`src/rtl/cam_pkg.sv`:
```
// Shared types and default geometry for the CAM learn controller and the CAM.
package cam_pkg;

    localparam int CAM_DATA_WIDTH = 32;
    localparam int CAM_ADDR_WIDTH = 5;

    typedef enum logic [2:0] {
        ST_FLUSH,
        ST_IDLE,
        ST_LOOKUP,
        ST_LEARN,
        ST_RESP
    } state_t;

endpackage

```
`src/rtl/cam_alloc.sv`:
```
// Round-robin allocation pointer and saturating count of learned entries.
module cam_alloc
    import cam_pkg::*;
#(
    parameter int ADDR_WIDTH = CAM_ADDR_WIDTH
) (
    input  logic                  clk,
    input  logic                  reset,
    input  logic                  clear,
    input  logic                  advance,
    output logic [ADDR_WIDTH-1:0] alloc_ptr,
    output logic [ADDR_WIDTH:0]   learn_count
);

    // The top bit of learn_count alone marks a full table.
    always_ff @(posedge clk) begin
        if (reset || clear) begin
            alloc_ptr   <= '0;
            learn_count <= '0;
        end else if (advance) begin
            alloc_ptr <= alloc_ptr + 1'b1;
            if (!learn_count[ADDR_WIDTH])
                learn_count <= learn_count + 1'b1;
        end
    end

endmodule

```
`src/rtl/cam_learn_ctrl.sv`:
```
// Lookup/learn/flush sequencer driving an external CAM's write and search ports.
module cam_learn_ctrl
    import cam_pkg::*;
#(
    parameter int DATA_WIDTH = CAM_DATA_WIDTH,
    parameter int ADDR_WIDTH = CAM_ADDR_WIDTH
) (
    input  logic                  clk,
    input  logic                  reset,
    input  logic                  req_valid,
    output logic                  req_ready,
    input  logic [DATA_WIDTH-1:0] req_key,
    input  logic                  req_learn,
    input  logic                  flush,
    output logic                  rsp_valid,
    input  logic                  rsp_ready,
    output logic                  rsp_hit,
    output logic                  rsp_learned,
    output logic [ADDR_WIDTH-1:0] rsp_addr,
    output logic                  cam_we,
    output logic [ADDR_WIDTH-1:0] cam_addr,
    output logic [DATA_WIDTH-1:0] cam_data,
    output logic                  cam_valid,
    output logic [DATA_WIDTH-1:0] lookup_data,
    input  logic                  lookup_hit,
    input  logic [ADDR_WIDTH-1:0] lookup_addr,
    output logic [ADDR_WIDTH:0]   learn_count
);

    state_t state, state_nx;

    logic [DATA_WIDTH-1:0] key_q;
    logic                  learn_q;
    logic                  flush_pend;
    logic [ADDR_WIDTH-1:0] flush_idx;
    logic                  hit_q;
    logic                  learned_q;
    logic [ADDR_WIDTH-1:0] addr_q;
    logic [ADDR_WIDTH-1:0] alloc_ptr;
    logic [ADDR_WIDTH:0]   count;
    logic                  flush_go;
    logic                  flush_done;
    logic                  accept;

    assign flush_go   = flush | flush_pend;
    assign flush_done = (state == ST_FLUSH) && (&flush_idx);
    assign accept     = (state == ST_IDLE) && !flush_go && req_valid;

    cam_alloc #(
        .ADDR_WIDTH(ADDR_WIDTH)
    ) u_alloc (
        .clk        (clk),
        .reset      (reset),
        .clear      (flush_done),
        .advance    (state == ST_LEARN),
        .alloc_ptr  (alloc_ptr),
        .learn_count(count)
    );

    always_comb begin
        state_nx = state;
        unique case (state)
            ST_FLUSH:  if (&flush_idx) state_nx = ST_IDLE;
            ST_IDLE: begin
                if (flush_go)       state_nx = ST_FLUSH;
                else if (req_valid) state_nx = ST_LOOKUP;
            end
            ST_LOOKUP: begin
                if (!lookup_hit && learn_q) state_nx = ST_LEARN;
                else                        state_nx = ST_RESP;
            end
            ST_LEARN:  state_nx = ST_RESP;
            ST_RESP:   if (rsp_ready) state_nx = ST_IDLE;
            default:   state_nx = ST_FLUSH;
        endcase
    end

    // Every output is forced low while reset is held.
    always_comb begin
        req_ready   = 1'b0;
        rsp_valid   = 1'b0;
        rsp_hit     = 1'b0;
        rsp_learned = 1'b0;
        rsp_addr    = '0;
        cam_we      = 1'b0;
        cam_addr    = '0;
        cam_data    = '0;
        cam_valid   = 1'b0;
        lookup_data = '0;
        learn_count = '0;
        if (!reset) begin
            lookup_data = key_q;
            learn_count = count;
            rsp_hit     = hit_q;
            rsp_learned = learned_q;
            rsp_addr    = addr_q;
            unique case (state)
                ST_IDLE:  req_ready = 1'b1;
                ST_FLUSH: begin
                    cam_we   = 1'b1;
                    cam_addr = flush_idx;
                end
                ST_LEARN: begin
                    cam_we    = 1'b1;
                    cam_valid = 1'b1;
                    cam_addr  = alloc_ptr;
                    cam_data  = key_q;
                end
                ST_RESP:  rsp_valid = 1'b1;
                default:  ;
            endcase
        end
    end

    always_ff @(posedge clk) begin
        if (reset) begin
            state      <= ST_FLUSH;
            key_q      <= '0;
            learn_q    <= 1'b0;
            flush_pend <= 1'b0;
            flush_idx  <= '0;
            hit_q      <= 1'b0;
            learned_q  <= 1'b0;
            addr_q     <= '0;
        end else begin
            state <= state_nx;
            if (flush && state != ST_IDLE)
                flush_pend <= 1'b1;
            if (state == ST_FLUSH) begin
                flush_idx <= flush_idx + 1'b1;
                if (&flush_idx)
                    flush_pend <= 1'b0;
            end
            if (accept) begin
                key_q   <= req_key;
                learn_q <= req_learn;
            end
            if (state == ST_LOOKUP) begin
                hit_q     <= lookup_hit;
                learned_q <= 1'b0;
                addr_q    <= lookup_hit ? lookup_addr : '0;
            end
            if (state == ST_LEARN) begin
                hit_q     <= 1'b0;
                learned_q <= 1'b1;
                addr_q    <= alloc_ptr;
            end
        end
    end

endmodule
```
`config.mk`:
```
export PLATFORM = asap7
export DESIGN_NAME = cam_learn_ctrl
export DESIGN_NICKNAME = d
export VERILOG_FILES = /design/src/rtl/cam_pkg.sv /design/src/rtl/cam_alloc.sv /design/src/rtl/cam_learn_ctrl.sv
export SDC_FILE = /design/constraint.sdc
export NUM_CORES = 1
export LEC_CHECK = 0
export ABC_AREA = 1
export BUFFER_PORTS_ARGS = -buffer_cell BUFx3_ASAP7_75t_R
export CAP_MARGIN = 10
export CORE_MARGIN = 1
export CORE_UTILIZATION = 50
export CORNER = BC
export CTS_BUF_LIST = BUFx8_ASAP7_75t_R BUFx16f_ASAP7_75t_R
export CTS_CLUSTER_DIAMETER = 40
export DETAILED_ROUTE_END_ITERATION = 16
export PLACE_DENSITY_LB_ADDON = 0.05
export RECOVER_POWER = 50
export SLEW_MARGIN = 20
export SYNTH_ARGS = -nofsm -noshare
export SYNTH_HDL_FRONTEND = slang
export SYNTH_SLANG_ARGS = --single-unit
```
`constraint.sdc`:
```
# times in ps, capacitances in fF
create_clock -name clk -period 200 [get_ports clk]
set_input_delay 20 -clock clk [delete_from_list [all_inputs] [get_ports clk]]
set_output_delay 20 -clock clk [all_outputs]
set_load 1 [all_outputs]
```
==> impl_results.md, run 1 <==
- Result of the run: finished with violations
- Violated checks: setup timing
- Syn Inst Count: 377
- Worst setup EP type: output pin
- TritonCTS clock tree: built
- YS warnings: 1
- PortBufs: 129
- Slowest CP cell: DFFHQNx2
- Root Driver: BUFx8
- ANT cells: 0
- HP Class: in2reg
- Tcrit/Tclk final: 102%
- Critical Path Max Stage Delay: 51 ps
- Top cell types by occurrence after synthesis: NOR2x1 (61), DFFHQNx1 (60), AOI21x1 (44), OA21x2 (41), AND3x1 (36)
- Peak VDD IR: 0.00479 V
- Placed wire-length estimate: 778 um
- Worst EP required: 180 ps
- CP cell instances: INVx2 > NAND2x2 > NOR2x2 > NAND2x2 > NOR2x1 > AO21x1 > BUFx3
- Max Freq: 4890 MHz
- Synth area leader: DFFHQNx1
- Final std cells w/o fill: 633
- Core area: 95.5 um2
- Register area: 17.5 um2
- Area of the multi-input gates: 26.7 um2
- ANT nets after route: 0
- Die X: 11.9 um
- Pre-antenna DRT Iters: 4
- Slew HR: 74.4%
- Worst-skew pair later-pin latency: 39 ps
- First-pass GRT wire length: 1660 um
- Synth top area cells: DFFHQNx1 (36%), NOR2x1 (11%), AOI21x1 (11%)
- Sink Count: 60
- Routed Wire Length: 1020 um
- Initial Util: 50.9%
- Ys flop type: DFFHQNx1
- Synth Register Bits: 60
- Worst setup SP type: register
- Cell count after placement: 561
- Ports: 130
- Final hold vios: 0
- Share of the yosys chip area belonging to registers: 36.0%
- Full die area: 141 um2
- Crit-path max FO: 6
- Most common cell in the netlist: NOR2x1
- Fraction of layout cells with a size suffix above 1: 50.3%
- CP Class: reg2out
- Final #Nets: 600
- PwrDens: 14,700 nW/um2
- CTS clk-pin slew, worst paths: 10 ps
- WP data arrival: 184 ps
- Vias per cell: 6.12
- CTS H-tree lvls: 3
- Unique masters post-synth: 33
- Number of fill cells: 543
- Ys async rst share: 0%
- Avg Cell Area, Syn: 0.129 um2
- Overall Power: 986 uW
- Syn Nets: 421
- Routed length per instance: 1.62 um
- Routed via count: 3,876
- RePlAce Congestion: 0.549
- Die Height: 11.9 um
- Total of max-cap violations: 0
- Setup-failing EPs final: 13
- Site Rows: 36
- Slew Viols, Final: 0
- Most used cell, CP: NAND2x2
- Grt total ovfl: 0
- DR iter-0 viols: 44
- Clock Skew: 1.64 ps
- Leakage power: 0.0463 uW
- Yosys top cell area share: 36.0%
- Hold_ws: 3.88 ps
- Global-route usage over all layers: 9.18%
- Netlist Area Pre-Place: 48.6 um2
- Util after Layout: 70.1%
- Setup slack after layout: -4.39 ps
- Total CTS buffers: 9
- Least-Margin Pin Slew: 81.8 ps
- Clk buf depth: 2
- Largest net degree at the start of global routing: 47
- DRC: 0
- Vias in the first global route: 3,855
- RSZ-0062 raised after global routing: yes
- Area growth syn-to-layout: 37.8%
- Final min period: 204 ps
cells by family after synthesis:
kind of cell              Yosys count  synth area share, %
AOI/OAI and AO/OA                 111                 25.5
xor gates and xnor gates            4                 1.32
buffers and inverters              61                 9.60
DFF                                60                 36.0
and+or+nand+nor                   141                 27.6
power by group:
part | total, uW | switching [uW] | internal [uW]
clock network | 443 | 169 | 274
registers | 459 | 2.42 | 456
logic | 84.7 | 40.1 | 44.5
total | 986 | 211 | 775
cells in the final DEF (no fill, tap or decap), types with 3 or more instances in the layout:
master and n:
BUFx3 101, BUFx2 87, NOR2x1 61, DFFHQNx1 58, AOI21x1 44, OA21x2 41, AND3x1 36, INVx1 29
NAND2x1 17, BUFx8 12, BUFx6f 12, AO21x1 8, NAND2x2 7, OAI21x1 7, NOR2x2 5, AND4x1 4
OAI22x1 4, INVx2 3, AND2x2 3, XOR2x2 3
final cells by class:
class | count | area share, %
multi-input cells | 256 | 39.9
clock inverters | 4 | 0.283
well taps | 72 | 3.14
clock buffers | 12 | 3.14
inverters | 29 | 2.09
repair buffers | 200 | 25.3
flip-flops and latches | 60 | 26.2
path summary, 6_finish.rpt:
kind,startpoint,end,slack [ps],cells past startpoint
worst max register to register,state[2],u_alloc.learn_count[2],19,8
worst min register to register,u_alloc.alloc_ptr[2],u_alloc.alloc_ptr[2],41,1
worst max-delay path,state[1],cam_addr[4],-4,7
worst min-delay path,lookup_addr[3],addr_q[3],4,4
worst max-delay path, delay by kind of cell (launching register included):
family,cells,cell delay [ps]
compound gates,1,19
buf+inv,2,23
flops,1,51
simple gates,4,51
timing repair:
| action | 4_1_cts | 5_1_grt |
|---|---|---|
| resized for setup | 11 | 7 |
| hold endpoints to repair | 40 | 0 |
| pin swaps | 4 | 3 |
| hold buffers | 40 | 0 |
| setup buffers | 9 | 7 |
| endpoints found under the setup margin | 38 | 38 |
stage by stage:
stage / area (um2) / setup TNS [ps] / setup slack (ps)
floorplan: 48.6 / 0 / 26.0
global placement: 60.5 / 0 / 18.3
detailed placement: 60.5 / 0 / 16.4
CTS: 66.8 / -9.18 / -4.78
global route: 67.0 / -112 / -10.9
finish: 67.0 / -15.1 / -4.39
registers in the layout, summed over array words and instances (netlist names):
register,flops
key_q,32
state,3
u_alloc.alloc_ptr,5
learned_q,1
addr_q,5
flush_pend,1
hit_q,1
u_alloc.learn_count,6
learn_q,1
flush_idx,5
routing by layer:
layer	up-vias	track usage, %	wire length, um
M1	1606	-	-
M2	1966	18.1	366
M3	219	17.6	474
M4	85	4.39	102
M5	0	5.24	81
M6	0	0	0
M7	-	0	0
Note: power is estimated with default switching activity, not from simulation.
==> run 2: changes to the inputs <==
- ABC_AREA: 1 -> default
==> run 2 against run 1 <==
The run still ends with setup timing unresolved. Maximum frequency shrank 2.9%. Non-clock buffer count shrank 11. Clock skew grew 0.33 ps. Clock power grew 4.7%. Clock-buffer cell count grew 1. Cell count shrank 2.5%. Total power grew 1.6%. Critical path depth shrank 1. Die area shrank 0.64%. Synthesized cell count shrank 1.3%. Critical path type unchanged. Utilization shrank 0.20 points.
==> impl_results.md, run 2 <==
- Final hold vios: 0 (unchanged)
- First-pass GRT wire length: 1740 um (+5.0%)
- Final std cells w/o fill: 617 (-2.5%)
- CTS H-tree lvls: 3 (unchanged)
- CP Class: reg2out
- Synth Register Bits: 60 (unchanged)
- Syn Inst Count: 372 (-1.3%)
- Slew HR: 80.0% (+5.5 points)
- Max reg flops: 32 (unchanged)
- M3 WL: 536 um (+13%)
- Site Rows: 36 (unchanged)
- DRT M2 WL: 422 um (+15%)
- Netlist Area Pre-Place: 48.2 um2 (-0.75%)
- Commonest non-fill, non-tap cell in the layout: BUFx3
- Fraction of layout cells with a size suffix above 1: 54.3% (+4.0 points)
- Routed via count: 3,992 (+3.0%)
- Number of fill cells: 539 (-0.74%)
- Least-Margin Pin Slew: 64.1 ps (-17.7 ps)
- Max Freq: 4750 MHz (-2.9%)
- Root Driver: BUFx8
- Pre-antenna DRT Iters: 4 (unchanged)
- HP Class: in2reg
- DR iter-0 viols: 35 (-20%)
- Unique masters post-synth: 34 (+3.0%)
- Yosys top cell area share: 36.3% (+0.27 points)
- Fin area: 66.4 um2 (-0.83%)
- Core area: 95.0 um2 (-0.55%)
- Hold_ws: 1.17 ps (-2.70 ps)
- RePlAce Congestion: 0.533 (-2.8%)
- Total CTS buffers: 9 (unchanged)
- YS warnings: 1 (unchanged)
- Violated checks: setup timing
- Die Height: 11.8 um (-0.32%)
- Slew Viols, Final: 0 (unchanged)
- Ys async rst share: 0% (unchanged)
- ANT nets after route: 0 (unchanged)
- WP data arrival: 191 ps (+6 ps)
- Crit-path max FO: 18 (+12)
- PortBufs: 129 (unchanged)
- RSZ-0062 raised after global routing: yes
- Placed cell areas: 60.1 um2 (-0.55%)
- Routed length per instance: 1.85 um (+14%)
- Worst-skew pair later-pin latency: 39 ps (about the same)
- M4 WL: 113 um (+11%)
- Vias per cell: 6.47 (+5.7%)
- Worst setup EP type: output pin
- Die X: 11.8 um (-0.32%)
- Largest registers: key_q: 32 flops, u_alloc.learn_count: 6 flops
- Synth top area cells: DFFHQNx1 (36%), OA211x2 (9.2%), NOR2x1 (8.9%)
- TritonCTS clock tree: built
- Cell count after placement: 559 (-0.36%)
- Global-route usage over all layers: 9.70% (+0.52 points)
- Share of the yosys chip area belonging to registers: 36.3% (+0.27 points)
- Sink Count: 60 (unchanged)
- Grt total ovfl: 0 (unchanged)
- ANT cells: 0 (unchanged)
- Clock Skew: 1.97 ps (+0.333 ps)
- Most common cell in the netlist: DFFHQNx1
- Ports: 130 (unchanged)
- Largest net degree at the start of global routing: 34 (-28%)
- Synth area leader: DFFHQNx1
- Setup slack after layout: -10.6 ps (-6.18 ps)
- Worst EP required: 180 ps (about the same)
- Total of max-cap violations: 0 (unchanged)
- Worst setup SP type: register
- Tcrit/Tclk final: 105% (+3.1 points)
- Syn Nets: 416 (-1.2%)
- Final #Nets: 585 (-2.5%)
- Placed wire-length estimate: 806 um (+3.6%)
- Ys flop type: DFFHQNx1
- Full die area: 140 um2 (-0.64%)
- Util after Layout: 69.9% (-0.20 points)
- Most frequent cells in the layout: BUFx3 (88), BUFx2 (81), DFFHQNx1 (60), NOR2x1 (49), INVx1 (43)
- Final min period: 211 ps (+6.18 ps)
- Avg Cell Area, Syn: 0.130 um2 (+0.58%)
- Vias in the first global route: 3,766 (-2.3%)
- Routed Wire Length: 1140 um (+12%)
- PwrDens: 15,100 nW/um2 (+2.5%)
- Initial Util: 50.8% (-0.10 points)
- Result of the run: finished with violations
- Setup-failing EPs final: 38 (+25)
- Peak VDD IR: 0.00473 V (-1.3%)
- CTS clk-pin slew, worst paths: 10 ps (about the same)
- Area growth syn-to-layout: 37.7% (about the same)
- DRC: 0 (unchanged)
- Leakage power: 0.0492 uW (+6.3%)
- Clk buf depth: 2 (unchanged)
- Reg with most FFs: key_q
- Top cell types by occurrence after synthesis: DFFHQNx1 (60), NOR2x1 (49), INVx1 (42), OA211x2 (38), AO21x1 (35)
run 2: cell types whose count changed after synthesis, sizes merged, moves of 5 or more:
cell   before  now
INV        29   44
AND3       36   10
OR5         0    6
OA21       41    1
AND2        4   39
NOR2       66   49
OR3         0    8
OA211       2   38
AO21        8   35
AOI21      44    3
OR2         0    5
NAND2      24   10
run 2: area by class of cell:
class                      count  area, um2  share of cell area (%)
multi-input combinational    236       25.7                    38.8
sequential                    60       17.5                    26.4
inverter                      44       2.06                    3.10
timing repair inverter         1      0.117                   0.176
clock buffer                  13       2.27                    3.43
timing repair buffer         189       16.5                    24.9
tap                           72       2.10                    3.16
clock inverter                 2      0.102                   0.154
run 2: path summary, 6_finish.rpt:
| check | startpoint | to | slack [ps] | cells after the start |
|---|---|---|---|---|
| worst min register to register | addr_q[2] | addr_q[2] | 42 | 1 |
| worst max register to register | state[1] | key_q[1] | 17 | 5 |
| worst min-delay path | req_key[14] | key_q[14] | 1 | 2 |
| worst max-delay path | state[2] | cam_data[12] | -11 | 6 |
run 2: critical path: stages, from the launching register on:
cell and delay (ps):
DFFHQNx1 44, INVx3 6, OR3x1 24, OR2x6 25, INVx8 10, AND2x4 19, BUFx3 12
run 2: what timing repair did:
action                                  CTS  global route
resized for setup                        23             0
gates cloned                              1             0
hold endpoints to repair                 15            20
setup buffers                             3             4
hold buffers                             15            20
pin swaps                                10             9
endpoints found under the setup margin   38            38
run 2: cells by family (layout without fill, tap and decap cells):
logic type             count (synthesis)  count (layout)  synth area share [%]
AND/OR/NAND/NOR                      134             134                  29.0
AO/OA/AOI/OAI                         98              98                  22.6
buffers and inverters                 76             249                  10.8
flip-flops                            60              60                  36.3
XOR/XNOR                               4               4                  1.33
run 2: where the power goes:
| group | switching [uW] | internal (uW) | leakage [uW] |
|---|---|---|---|
| Combinational | 36.0 | 43.3 | 0.0373 |
| Sequential | 2.99 | 456 | 0.00988 |
| Clock | 170 | 294 | 0.00203 |
| Total | 209 | 794 | 0.0492 |
run 2: metal layers:
layer  global-route usage (%)  vias up  share of wire (%)
M1                          -     1583                  -
M2                       21.0     2052                 37
M3                       18.9      268                 47
M4                       3.20       89                9.9
M5                       4.58        0                6.1
M6                          0        0                  0
M7                          0        -                  0
run 2: per-stage QoR:
| stage | setup slack, ps | power, uW | TNS (ps) |
|---|---|---|---|
| after floorplan | 12.6 | 505 | 0 |
| after global placement | 13.5 | 536 | 0 |
| after detailed placement | 12.1 | 536 | 0 |
| after CTS | -7.22 | 996 | -198 |
| after global routing | -13.6 | 1020 | -397 |
| final | -10.6 | 1000 | -245 |
==> run 3: changes to the inputs <==
- MAX_ROUTING_LAYER: default -> M5
==> run 3 against run 2 <==
The flow still finishes with violations (setup timing). Combinational power is 0.8% lower. Wire length is 0.35% lower. Maximum frequency is 0.54% higher. Critical endpoint is now cam_data[30]. Largest power group unchanged. Highest routed layer unchanged.
==> impl_results.md, run 3 (synthesis results as in run 2) <==
- Clk buf depth: 2 (unchanged)
- Largest registers: key_q: 32 flops, u_alloc.learn_count: 6 flops
- Global-route usage over all layers: 12.8% (+3.1 points)
- Placed wire-length estimate: 805 um (-0.12%)
- Slew Viols, Final: 0 (unchanged)
- Crit-path max FO: 16 (-2)
- Commonest non-fill, non-tap cell in the layout: BUFx2
- Setup-failing EPs final: 36 (-5.3%)
- Root Driver: BUFx8
- Core area: 95.0 um2 (unchanged)
- Placed cell areas: 60.1 um2 (about the same)
- Full die area: 140 um2 (unchanged)
- Fin area: 66.7 um2 (+0.48%)
- Tcrit/Tclk final: 105% (-0.56 points)
- Setup slack after layout: -9.45 ps (+1.13 ps)
- Sink Count: 60 (unchanged)
- Reg with most FFs: key_q
- Site Rows: 36 (unchanged)
- Vias per cell: 6.43 (-0.57%)
- CTS clk-pin slew, worst paths: 10 ps (about the same)
- Total of max-cap violations: 0 (unchanged)
- Largest net degree at the start of global routing: 36 (+5.9%)
- Least-Margin Pin Slew: 61.9 ps (-2.23 ps)
- Routed Wire Length: 1140 um (-0.35%)
- DRC: 0 (unchanged)
- Vias in the first global route: 3,726 (-1.1%)
- Final min period: 209 ps (-1.13 ps)
- PortBufs: 129 (unchanged)
- Worst EP required: 180 ps (about the same)
- WP data arrival: 189 ps (about the same)
- Die X: 11.8 um (unchanged)
- Dpl ws: 10.1 ps (-1.97 ps)
- Routed via count: 3,950 (-1.1%)
- Worst setup SP type: register
- Slew HR: 80.7% (+0.70 points)
- Area growth syn-to-layout: 38.4%
- Final #Nets: 582 (-0.51%)
- Critical Path Max Stage Delay: 43 ps (about the same)
- Pre-antenna DRT Iters: 3 (-1)
- Initial Util: 50.8% (unchanged)
- DR iter-0 viols: 60 (+71%)
- ANT nets after route: 0 (unchanged)
- Most frequent cells in the layout: BUFx2 (81), BUFx3 (75), DFFHQNx1 (60), NOR2x1 (49), INVx1 (43)
- PwrDens: 15,000 nW/um2 (-0.74%)
- CP cell instances: INVx3 > OR3x1 > OR2x6 > INVx8 > AND2x4 > BUFx6f
- Routed length per instance: 1.85 um (+0.14%)
- RSZ-0062 raised after global routing: yes
- Max reg flops: 32 (unchanged)
- Leakage power: 0.0496 uW (+0.91%)
- Clock Skew: 1.79 ps (-0.180 ps)
- TritonCTS clock tree: built
- First-pass GRT wire length: 1750 um (+0.17%)
- CTS H-tree lvls: 3 (unchanged)
- CP top delay family: simple AND/OR/NAND/NOR gates
- ANT cells: 0 (unchanged)
- CP bufs+invs: 3 (unchanged)
- Area of the multi-input gates: 25.8 um2 (+0.23%)
- Number of fill cells: 516 (-4.3%)
- RePlAce Congestion: 0.547 (+2.6%)
- Worst-skew pair later-pin latency: 39 ps (about the same)
- Violated checks: setup timing
- Peak VDD IR: 0.00589 V (+24%)
- Total CTS buffers: 9 (unchanged)
- Die Height: 11.8 um (unchanged)
- CP Class: reg2out
- Final hold vios: 0 (unchanged)
- Grt total ovfl: 0 (unchanged)
- Max Freq: 4770 MHz (+0.54%)
- Result of the run: finished with violations
- Fraction of layout cells with a size suffix above 1: 54.1% (-0.25 points)
- Slowest CP cell: DFFHQNx1
- Ports: 130 (unchanged)
- Worst setup EP type: output pin
- Register area: 17.5 um2 (unchanged)
- HP Class: in2reg
## run 3: changes by cell type in the layout (fill, tap and decap cells not counted)
cell and delta:
INVx6 -1, INVx8 +1, BUFx4f +1, BUFx6f +8, AND2x2 -1, AND2x4 +1
BUFx3 -13, INVx4 +1
## run 3: through the flow
stage	TNS [ps]	hold slack [ps]	util, %	total power (uW)	instances
2_1_floorplan	0	24.4	-	505	372
3_3_place_gp	0	35.4	63.3	536	558
3_5_place_dp	0	35.5	63.3	536	558
4_1_cts	-242	0.0106	68.4	995	595
5_1_grt	-432	0.145	70.2	1020	614
6_report	-171	1.51	70.2	1000	614
## run 3: routing by layer
layer	GRT usage, %	vias up	wire length [um]
M1	-	1577	-
M2	21.3	2042	427
M3	19.0	250	529
M4	3.00	81	103
M5	4.94	0	78
M6	-	0	0
M7	-	-	0
## run 3: repair_timing
item,4_1_cts,5_1_grt
hold buffers,18,17
setup endpoints to repair,38,39
cloned,1,1
gates resized for setup,15,19
setup buffers,3,1
pin swaps,4,11
endpoints found under the hold margin,18,17
## run 3: worst paths after layout
kind	startpoint	endpoint	slack [ps]	cells past startpoint
max	state[2]	cam_data[30]	-9	6
max reg2reg	state[1]	state[2]	9	5
min reg2reg	addr_q[2]	addr_q[2]	43	1
min	req_key[2]	key_q[2]	2	2
## run 3: cell type report
cell class | instances | share of cell area (%)
repair buffers | 185 | 25.0
multi-input cells | 236 | 38.7
clock inverters | 2 | 0.153
clock buffers | 13 | 3.41
inverters | 44 | 3.08
flip-flops and latches | 60 | 26.2
well taps | 72 | 3.15
repair inverters | 2 | 0.350
## run 3: report_power, final
group          switching, uW  total (uW)  internal [uW]
clock network            168         462            294
registers               3.01         459            456
logic                   35.5        78.8           43.3
total                    206        1000            794
